`src/rtl/gate_truth_table_checker_settle_timer.sv`:
```
// Settle-time counter: clears on request, counts while enabled and flags
// when the count has reached the programmed last value.
module settle_timer #(
    parameter int unsigned CNT_W = 8
) (
    input  logic             clk,
    input  logic             rst,
    input  logic             clr_i,
    input  logic             en_i,
    input  logic [CNT_W-1:0] last_i,
    output logic             tc_o
);

    logic [CNT_W-1:0] count_q;
    logic [CNT_W-1:0] count_d;

    always_comb begin
        // NOTE: the default assignment first keeps every path assigned, so no latch is inferred.
        count_d = count_q;
        if (clr_i) begin
            count_d = '0;
        end else if (en_i) begin
            count_d = count_q + 1'b1;
        end
    end

    always_ff @(posedge clk or posedge rst) begin
        // NOTE: sequential state uses non-blocking assignments so all flops update together.
        if (rst) begin
            count_q <= '0;
        end else begin
            count_q <= count_d;
        end
    end

    assign tc_o = (count_q == last_i);

endmodule

```
`config.mk`:
```
export PLATFORM = ihp-sg13g2
export DESIGN_NAME = settle_timer
export DESIGN_NICKNAME = d
export VERILOG_FILES = /design/src/rtl/gate_truth_table_checker_settle_timer.sv
export SDC_FILE = /design/constraint.sdc
export NUM_CORES = 1
export LEC_CHECK = 0
export CAP_MARGIN = 15
export CORE_AREA = 22 22 85 88
export CTS_BUF_LIST = sg13g2_buf_2
export CTS_CLUSTER_DIAMETER = 30
export DETAILED_ROUTE_END_ITERATION = 7
export DIE_AREA = 0 0 107 110
export DONT_BUFFER_PORTS = 1
export MAX_ROUTING_LAYER = Metal4
export PLACE_DENSITY = 0.31
export SYNTH_ARGS = -nofsm -noshare
export SYNTH_HDL_FRONTEND = slang
export SYNTH_SLANG_ARGS = --single-unit
```
`constraint.sdc`:
```
create_clock -name clk -period 0.8 [get_ports clk]
set_input_delay 0.2 -clock clk [delete_from_list [all_inputs] [get_ports clk]]
set_output_delay 0.2 -clock clk [all_outputs]
set_load 0.01 [all_outputs]
```
== Word-level counts from Yosys, hierarchy flattened ==
Index checks and enable logic that the tools add are counted.
Cells by class
  equal/unequal tests: 1
  muxes and demuxes: 2
  reduce and logical (&&, ||, !) cells: 1
  add/subtract/negate cells: 1
Operators with widths (count)
  $mux W8: 2
  $add A8 B1 Y8 const B: 1
  $eq A8 B8 Y1: 1
  $reduce_bool A2 Y1: 1
Storage, ports and cells
  output and inout port bits: 1
  bits in registers: 8
  logic and storage cells: 6

== Longest topological paths before layout ==
Gate-level depths: netlist of the first run.
  depth in word-level cells: 3
  gate-level depth with buffers: 4
  depth with buffers taken out: 3

== Worst setup path before layout of the first run ==
No wires, ideal clock.
  path kind: register -> register
  start: register count_q[1]
  end: register count_q[7]
  required time: 0.678 ns
  slack: 0.050 ns
  setup time: 0.122 ns
  arrival time: 0.628 ns
  clock period less this slack: 0.750 ns
  cell stages (with the launch flop): 5
  path buffers: 1
  path through: dfrbpq_1 nand4_1 buf_4 or3_1 a21oi_1
On the way
  cells in the longest elaborated chain, start to end: 3
Ends and longest elaborated chain
  start: declaration: line 14  | logic [CNT_W-1:0] count_q;
  start signal: assignment: line 32  | count_q <= count_d;
  $add A8 B1 Y8: line 23  | count_d = count_q + 1'b1;
  $mux W8: line 22  | end else if (en_i) begin
  $mux W8: line 20  | if (clr_i) begin
Every way passes these cells. The select of a mux whose other input is x is not followed.
A chain may end at the register's enable or synchronous reset.

== Final worst setup path of the first run ==
  start: register count_q[5]
  end: output tc_o
On the way
  cells in the longest elaborated chain, start to end: 1
Ends and longest elaborated chain
  $eq A8 B8 Y1: line 36  | assign tc_o = (count_q == last_i);
  end: declaration: line 11  | output logic tc_o
Every way passes these cells.

==> impl_results.md, run 1 <==
* Pwr Total at between 700 and 800 uW
* # placed instances at 58
* Fillers at about 300
* I/O Buffers at 0
* Place WS at -0.0184 ns
* Multi-input gate area at around 410 sq um
* Worst reg2reg path depth at 5
* Drt drc at 0
* Complex-gate fraction of the synthesized area at 0.0877
* Clock share of power at 0.209
* Comb pwr share at 0.054
* I/O pins at 13
* Synth unique cells at 12
* WHS at approximately 0.1 ns
* Pin count of the biggest net entering global routing at 9
* Crit share post-route at 1.14
* Core area at around 4000 sq um
* Design area at 943 sq um
* Main combinational cell family by area after synthesis: XOR/XNOR gates
* Syn Inst Count at between 40 and 50
* Die Area at around 12000 sq um
* Num tapcells at 0
* H-tree depth at 1
* Failing checks: setup timing
* Setup TNS at -0.249 ns
* Worst R2R End: count_q[5]
* CP startpoint kind: register
* ANT cells at 0
* GRT Resource Usage Total at 0.0282
* Final number of setup-violating endpoints at 5
* Leakage at 193 nW
* Critical path type: reg2out
* Post-DP Area at about 900 sq um
* Metal3 wire length at just under 800 um
* Skew final at 0.00217 ns
* CTS Buf Count at 3
* Sequential share of the synthesized area at 0.474
* Biggest regs: count_q (8)
* PwrDens at 804 nW/um^2
* Metal4 routed WL at between 10 and 15 um
* Iteration-0 DRC Markers at 5
* Height of the die at 110 um
* Register area at roughly 400 sq um
* Net switching power figure at 110 uW
* Final wirelength at about 1.6 mm
* Synth top area cells: dfrbpq_1, xnor2_1, or3_1
* WP data arrival at roughly 0.71 ns
* First-pass GRT wire length at ~2.4 mm
* Hold Crit Class: in2reg
* Clock slew at reported path FFs at roughly 0.05 ns
* Status: finished, violations left
* Worst vdd ir at about 0.0019 V
* Initial antenna violation count at 0
* Synth top area share at 0.474
* Max-fanout violation count at 0
* Detail Placement HPWL at between 1 and 1.5 mm
* Die width at between 100 and 150 um
* CP max FO at 3
* Total number of vias at 373
* Initial cell density of the core at 0.205
* Setup ws final at -0.111 ns
* Worst r2r src: count_q[2]
* Fin cells at 62
* Mean Syn Cell Area at around 17 sq um
* Final hold violation count at 0
* Most frequent cells in the layout: xnor2_1, buf_1, dfrbpq_1
* Clock tree buffer depth at 2
* Flop pwr share at 0.737
* Placer Congestion at approximately 0.55
* #FFs+latches synth at 8
* Worst Path Required at 0.60 ns
* CTS sink cnt at 8
* Simple-gate share of the synthesized area at 0.197
* R2R setup slack at -0.04 ns
* Most flops, register: count_q
* Net Sw Frac at 0.145
* Worst skew pair latency at approximately 0.15 ns
* Relative slew margins at 0.907
* Max_cap viols at 0
* Routed WL per cell at about 25 um
* Layout cell share with drive strength beyond 1 at 0.129
* Drt first pass iters at 2
* Fmax at around 1.1 GHz
* CTS tree: done
* Yosys warns at 1
* Vias per std cell at between 6 and 7
* FP Rows at 17
* Crit path capture: tc_o
* Syn nets at 60
* Final Critical Period at 0.911 ns
* NumNets Final at 76
* Antenna viol nets, final at 0
* Post-synthesis mux area share at 0
* Leading area contributor after synthesis: dfrbpq_1
* Max reg flops at 8
* Internal power at between 600 and 700 uW
* Slew Viols, Final at 0
* XOR/XNOR Fraction of Synth Area at 0.211
* Root Driver: buf_2
* Metal2 Wirelength at approximately 790 um
* Overflow after GRT at 0
* RSZ-0062 raised after global routing: true
* Critical path origin: count_q[5]
* Worst slew pin tran at 0.232 ns
* Netlist Area Pre-Place at ~830 sq um
* Area added between synthesis and finish at 14.0%
* Post-layout util at 0.233
* Vias in the first global route at a little under 400
* Setup crit end kind: output port
## kinds of logic (layout without fill, tap and decap cells)
logic type / Yosys count / after routing
compound gates: 8 / 8
simple gates: 17 / 17
flops: 8 / 8
xor+xnor: 12 / 12
buf+inv: 3 / 17
## cell type report
type / count / share of cell area
clock buffer: 3 / 0.0288
inverter: 2 / 0.0115
multi-input combinational: 37 / 0.438
sequential: 8 / 0.419
timing repair buffer: 12 / 0.102
## Yosys cell counts
cell and n:
xnor2_1 10, nor2_1 5, buf_4 1, or3_1 4, dfrbpq_1 8, inv_1 2, nand2_1 2, nand3_1 2
nand4_1 4, a21oi_1 4, o21ai_1 4, xor2_1 2
## metal layers
layer / track usage / share of wire / vias to the layer above
Metal3: 0.0306 / 0.49 / 4
Metal1: - / - / 200
Metal2: 0.0535 / 0.50 / 169
Metal5: - / 0 / -
Metal4: 0 / 0.0089 / 0
## what timing repair did
action,CTS,global route
hold buffers,0,0
pin swaps,4,0
setup buffers,1,0
gates resized for setup,3,0
setup endpoints to repair,5,6
## power by group through the flow
stage | clock network (mW) | logic, mW | registers (mW)
after floorplan | 0 | 0.0281 | 0.565
after global placement | 0 | 0.0418 | 0.564
after detailed placement | 0 | 0.0408 | 0.565
after CTS | 0.165 | 0.0421 | 0.558
after global routing | 0.178 | 0.0463 | 0.558
final | 0.158 | 0.0413 | 0.559
## critical path, cell delays in order, from the launching register on
cell	delay (ns)
dfrbpq_1	0.21
xnor2_1	0.10
nand4_1	0.14
nor2_2	0.10
## how the worst min path moves through the flow
| stage | endpoint | from | cells past startpoint |
|---|---|---|---|
| floorplan | count_q[4] | clr_i | 1 |
| detailed placement | count_q[6] | clr_i | 1 |
| finish | count_q[2] | clr_i | 1 |
| CTS | count_q[0] | clr_i | 1 |
| global route | count_q[7] | clr_i | 1 |
| global placement | count_q[2] | clr_i | 1 |
(Power assumes the default switching activity.)
==> run 2, diff against run 1 <==
--- a/config.mk
+++ b/config.mk
@@ -6,14 +6,17 @@
 export NUM_CORES = 1
 export LEC_CHECK = 0
 export CAP_MARGIN = 15
+export CELL_PAD_IN_SITES_DETAIL_PLACEMENT = 1
+export CELL_PAD_IN_SITES_GLOBAL_PLACEMENT = 2
 export CORE_AREA = 22 22 85 88
-export CTS_BUF_LIST = sg13g2_buf_2
+export CTS_BUF_LIST = sg13g2_buf_8 sg13g2_buf_16
 export CTS_CLUSTER_DIAMETER = 30
 export DETAILED_ROUTE_END_ITERATION = 7
 export DIE_AREA = 0 0 107 110
 export DONT_BUFFER_PORTS = 1
 export MAX_ROUTING_LAYER = Metal4
-export PLACE_DENSITY = 0.31
+export PLACE_DENSITY = 0.45
+export SLEW_MARGIN = 25
 export SYNTH_ARGS = -nofsm -noshare
 export SYNTH_HDL_FRONTEND = slang
 export SYNTH_SLANG_ARGS = --single-unit
==> run 2 against run 1 <==
Net effect:
- the run still ends with setup timing unresolved
- clock skew down 0.0019 ns
- power is 32% higher
- via count rose by 5.4%
- largest cell class unchanged
- largest power group unchanged
- highest routed layer is now Metal3
==> impl_results.md, run 2 (synthesis gave the netlist of run 1 again) <==
* Pwr Total at 999 uW (+32%)
* Hold-fix buffers, CTS at 0 (unchanged)
* Layout cell share with drive strength beyond 1 at 0.275 (+0.146)
* Core area at 4040 sq um (unchanged)
* CP max FO at 2 (-1)
* Routed WL per cell at 26.8 um (+5.0%)
* Overflow after GRT at 0 (unchanged)
* Height of the die at 110 um (unchanged)
* Top delay family on crit path: simple AND/OR/NAND/NOR gates
* Die width at 107 um (unchanged)
* WP data arrival at 0.66 ns (-0.05 ns)
* CP startpoint kind: register
* Final wirelength at 1.85 mm (+17%)
* Relative slew margins at 0.906 (-0.00150)
* Placer Congestion at 0.553 (unchanged)
* Drt first pass iters at 2 (unchanged)
* I/O pins at 13 (unchanged)
* Max-fanout violation count at 0 (unchanged)
* WHS at 0.128 ns (+0.0302 ns)
* CTS tree: done
* Die Area at 11800 sq um (unchanged)
* PwrDens at 904 nW/um^2 (+13%)
* Antenna viol nets, final at 0 (unchanged)
* Biggest regs: count_q (8)
* Pin count of the biggest net entering global routing at 9 (unchanged)
* Max_cap viols at 0 (unchanged)
* Setup TNS at -0.176 ns (+0.0735 ns)
* Net Sw Frac at 0.136 (-0.00884)
* Max reg flops at 8 (unchanged)
* Status: finished, violations left
* Setup ws final at -0.0602 ns (+0.0506 ns)
* Net switching power figure at 136 uW (+24%)
* Iteration-0 DRC Markers at 13 (+8)
* Flop pwr share at 0.565 (-0.172)
* Root Driver: buf_8
* Total number of vias at 393 (+5.4%)
* Detail Placement HPWL at 1.36 mm (+5.4%)
* First-pass GRT wire length at 3.02 mm (+25%)
* CP max stage delay at 0.18 ns (-0.03 ns)
* Drt drc at 0 (unchanged)
* Hold Crit Class: in2reg
* Final number of setup-violating endpoints at 6 (+1)
* Place WS at 0.00298 ns (+0.0213 ns)
* Skew final at 0.000265 ns (-0.00191 ns)
* FP Rows at 17 (unchanged)
* Fillers at 307 (+2.0%)
* Post-layout util at 0.273 (+0.0400)
* WP buf/inv at 0 (unchanged)
* Clock slew at reported path FFs at 0.02 ns (-0.03 ns)
* Clock share of power at 0.384 (+0.175)
* H-tree depth at 1 (unchanged)
* Most flops, register: count_q
* Most frequent cells in the layout: buf_1, xnor2_1, dfrbpq_2
* Initial antenna violation count at 0 (unchanged)
* I/O Buffers at 0 (unchanged)
* Vias in the first global route at 470 (+20%)
* ANT cells at 0 (unchanged)
* NumNets Final at 83 (+9.2%)
* Fmax at 1.16 GHz (+5.9%)
* Commonest non-fill, non-tap cell in the layout: buf_1
* Worst Path Required at 0.60 ns (about the same)
* Clock tree buffer depth at 2 (unchanged)
* Slowest CP cell: dfrbpq_1
* Slew Viols, Final at 0 (unchanged)
* Worst skew pair latency at 0.12 ns (-0.03 ns)
* Initial cell density of the core at 0.205 (unchanged)
* GRT Resource Usage Total at 0.0335 (+0.00523)
* Critical path, cell by cell: xnor2_1 > nand4_1 > nor2_2
* Num tapcells at 0 (unchanged)
* CTS Buf Count at 3 (unchanged)
* Final Critical Period at 0.860 ns (-0.0506 ns)
* Critical path type: reg2out
* Worst slew pin tran at 0.236 ns (+0.00376 ns)
* Worst vdd ir at 0.0103 V (+450%)
* Crit share post-route at 1.08 (-0.0633)
* Vias per std cell at 5.70 (-5.3%)
* Comb pwr share at 0.051 (-0.003)
* Area added between synthesis and finish at 33.6%
* Final hold violation count at 0 (unchanged)
* CTS sink cnt at 8 (unchanged)
* Internal power at 863 uW (+33%)
* RSZ-0062 raised after global routing: true
* Failing checks: setup timing
* Setup crit end kind: output port
* Leakage at 182 nW (-5.7%)
[run 2: final cells by class]
class                   count  area, sq um  share of cell area
clock buffers               3         70.8              0.0640
inverters                   2         10.9             0.00985
multi-input cells          37          419               0.379
flip-flops and latches      8          405               0.366
repair buffers             19          200               0.181
[run 2: final timing paths]
path | end | cells past startpoint | from | slack [ns]
max | tc_o | 3 | count_q[7] | -0.06
min | count_q[6] | 1 | clr_i | 0.13
max reg2reg | count_q[7] | 5 | count_q[4] | -0.05
min reg2reg | count_q[6] | 3 | count_q[6] | 0.40
max in group asynchronous | count_q[7] | 1 | rst | 0.36
min in group asynchronous | count_q[2] | 1 | rst | 0.41
[run 2: metrics by stage]
step	std cells	area [sq um]
2_1_floorplan	48	827
3_3_place_gp	57	911
3_5_place_dp	57	911
4_1_cts	67	1050
5_1_grt	69	1100
6_report	69	1100
[run 2: layer usage]
metal   global-route usage  vias to the layer above  wire, um
Metal2              0.0609                      178      1020
Metal4                   0                        0         0
Metal5                   -                        -         0
Metal1                   -                      215         -
Metal3              0.0382                        0       829
[run 2: power groups by stage]
stage / sequential, mW / combinational, mW / clock, mW
after global routing: 0.565 / 0.0593 / 0.405
after global placement: 0.565 / 0.0410 / 0
after detailed placement: 0.564 / 0.0412 / 0
after CTS: 0.563 / 0.0481 / 0.392
after floorplan: 0.565 / 0.0281 / 0
final: 0.564 / 0.0515 / 0.384
[run 2: timing repair]
action / CTS / global route
pin swaps: 6 / 11
setup buffers: 7 / 3
endpoints found under the setup margin: 4 / 8
resized for setup: 9 / 5
hold endpoints to repair: 0 / 0
==> run 3, diff against run 2 <==
--- a/config.mk
+++ b/config.mk
@@ -6,16 +6,15 @@
 export NUM_CORES = 1
 export LEC_CHECK = 0
 export CAP_MARGIN = 15
-export CELL_PAD_IN_SITES_DETAIL_PLACEMENT = 1
-export CELL_PAD_IN_SITES_GLOBAL_PLACEMENT = 2
 export CORE_AREA = 22 22 85 88
 export CTS_BUF_LIST = sg13g2_buf_8 sg13g2_buf_16
 export CTS_CLUSTER_DIAMETER = 30
 export DETAILED_ROUTE_END_ITERATION = 7
 export DIE_AREA = 0 0 107 110
 export DONT_BUFFER_PORTS = 1
+export GPL_ROUTABILITY_DRIVEN = 0
 export MAX_ROUTING_LAYER = Metal4
-export PLACE_DENSITY = 0.45
+export PLACE_DENSITY = 0.31
 export SLEW_MARGIN = 25
 export SYNTH_ARGS = -nofsm -noshare
 export SYNTH_HDL_FRONTEND = slang
==> run 3 against run 2 <==
Net effect:
- the flow still finishes with violations (setup timing)
- clock power about the same
- clock skew about the same
- global-route usage down 0.49 points
- first-iteration DRC count down 38%
- worst hold slack better by 0.0023 ns
- count of clock-buffer cells in the layout unchanged
- utilization down 2.9 points
- critical path type unchanged
- critical endpoint unchanged
- largest power group unchanged
==> impl_results.md, run 3 (synthesis gave the netlist of run 1 again) <==
* Setup ws final at -0.0762 ns (-0.0161 ns)
* Metal3 wire length at 768 um (-7.4%)
* WP buf/inv at 0 (unchanged)
* Crit share post-route at 1.10 (+0.0201)
* Clock slew at reported path FFs at 0.02 ns (about the same)
* I/O pins at 13 (unchanged)
* Most frequent cells in the layout: xnor2_1, buf_1, dfrbpq_1
* Worst skew pair latency at 0.12 ns (about the same)
* ANT cells at 0 (unchanged)
* CTS tree: done
* RSZ-0062 raised after global routing: true
* Worst vdd ir at 0.00346 V (-67%)
* Setup crit end kind: output port
* Final wirelength at 1.62 mm (-12%)
* PwrDens at 1000 nW/um^2 (+11%)
* Initial antenna violation count at 0 (unchanged)
* I/O Buffers at 0 (unchanged)
* Hold Crit Start: clr_i
* Metal2 Wirelength at 840 um (-17%)
* Height of the die at 110 um (unchanged)
* Skew final at 0.000720 ns (+0.000455 ns)
* Worst reg2reg path depth at 5 (unchanged)
* R2R setup slack at -0.07 ns (-0.02 ns)
* Num tapcells at 0 (unchanged)
* WP depth at 3 (unchanged)
* WHS Endpoint: count_q[6]
* CTS Buf Count at 3 (unchanged)
* Leakage at 191 nW (+5.0%)
* Max-fanout violation count at 0 (unchanged)
* Metal4 routed WL at 9 um (+9 um)
* Relative slew margins at 0.905 (about the same)
* Failing checks: setup timing
* Critical path type: reg2out
* H-tree depth at 1 (unchanged)
* Worst R2R End: count_q[5]
* Most flops, register: count_q
* Hold Crit Class: in2reg
* NumNets Final at 76 (-8.4%)
* Critical path, cell by cell: xnor2_1 > nand4_1 > nor2_2
* Status: finished, violations left
* Iteration-0 DRC Markers at 8 (-5)
* Final Critical Period at 0.876 ns (+0.0161 ns)
* Overflow after GRT at 0 (unchanged)
* Detail Placement HPWL at 1.29 mm (-5.1%)
* Core area at 4040 sq um (unchanged)
* Top delay family on crit path: simple AND/OR/NAND/NOR gates
* Clock tree buffer depth at 2 (unchanged)
* Final hold violation count at 0 (unchanged)
* CP startpoint kind: register
* Max reg flops at 8 (unchanged)
* Worst Hold Path Cells at 1 (unchanged)
* Die width at 107 um (unchanged)
* Biggest regs: count_q (8)
* Fmax at 1.14 GHz (-1.8%)
* Place WS at -0.0184 ns (-0.0213 ns)
* Worst r2r src: count_q[2]
* CP max FO at 3 (+1)
* GRT Resource Usage Total at 0.0286 (-0.00485)
* Slew Viols, Final at 0 (unchanged)
* Routed WL per cell at 26.1 um (-2.5%)
* Die Area at 11800 sq um (unchanged)
* Slowest CP cell: dfrbpq_1
* Root Driver: buf_8
* FP Rows at 17 (unchanged)
* CP max stage delay at 0.20 ns (+0.02 ns)
* First-pass GRT wire length at 2.40 mm (-21%)
* Worst Path Required at 0.60 ns (about the same)
* Antenna viol nets, final at 0 (unchanged)
* Drt drc at 0 (unchanged)
* # placed instances at 58 (+1.8%)
* Layout cell share with drive strength beyond 1 at 0.129 (-0.146)
* Initial cell density of the core at 0.205 (unchanged)
* Fin cells at 62 (-10%)
* WP data arrival at 0.68 ns (+0.02 ns)
* Drt first pass iters at 2 (unchanged)
* Worst slew pin tran at 0.238 ns (+0.00206 ns)
* Vias in the first global route at 387 (-18%)
* Area added between synthesis and finish at 19.3%
* Pin count of the biggest net entering global routing at 9 (unchanged)
* CTS sink cnt at 8 (unchanged)
* Total number of vias at 372 (-5.3%)
* Final number of setup-violating endpoints at 5 (-1)
* Critical path origin: count_q[5]
* Vias per std cell at 6.00 (+5.3%)
* Max_cap viols at 0 (unchanged)
* DR top layer: Metal4
## run 3: cell types whose count changed in the layout (fill, tap and decap cells not counted)
cell and change:
a21oi_1 +1, buf_8 -3, buf_1 -2, a21oi_2 -1, dfrbpq_2 -5, buf_2 -2
dfrbpq_1 +5
## run 3: timing repair
item | 4_1_cts | 5_1_grt
cloned | 0 | 0
endpoints found under the setup margin | 3 | 6
gates resized for setup | 3 | 0
pin swaps | 3 | 0
setup buffers | 1 | 0
hold buffers | 0 | 0
## run 3: area by class of cell
type | count | area, sq um
inverters | 2 | 10.9
fillers | 301 | 3050
clock buffers | 3 | 70.8
multi-input cells | 37 | 414
flip-flops and latches | 8 | 396
repair buffers | 12 | 96.2
## run 3: worst max path at each step
stage | endpoint | slack, ns
2_1_floorplan | count_q[7] | 0.05
4_1_cts | tc_o | -0.09
6_report | tc_o | -0.08
3_5_place_dp | tc_o | -0.02
3_3_place_gp | tc_o | -0.02
5_1_grt | tc_o | -0.15
## run 3: stage by stage
| stage | instance area [sq um] | total power [mW] | util | hold WS (ns) | setup TNS (ns) |
|---|---|---|---|---|---|
| 6_report | 987 | 0.987 | 0.244 | 0.130 | -0.289 |
| 5_1_grt | 987 | 1.01 | 0.244 | 0.132 | -0.724 |
| 4_1_cts | 987 | 0.994 | 0.244 | 0.131 | -0.294 |
| 3_5_place_dp | 902 | 0.606 | 0.223 | 0.262 | -0.0184 |
| 3_3_place_gp | 902 | 0.606 | 0.223 | 0.261 | -0.0409 |
| 2_1_floorplan | 827 | 0.593 | - | 0.253 | 0 |
## run 3: layer usage
metal	track usage	up-vias
Metal2	0.0556	168
Metal3	0.0299	2
Metal4	0	0
Metal5	-	-
Metal1	-	202
## run 3: power by group
part	total (mW)	switching [mW]	internal [mW]
clock	0.385	0.110	0.275
sequential	0.561	0.00557	0.555
combinational	0.0410	0.0198	0.0212
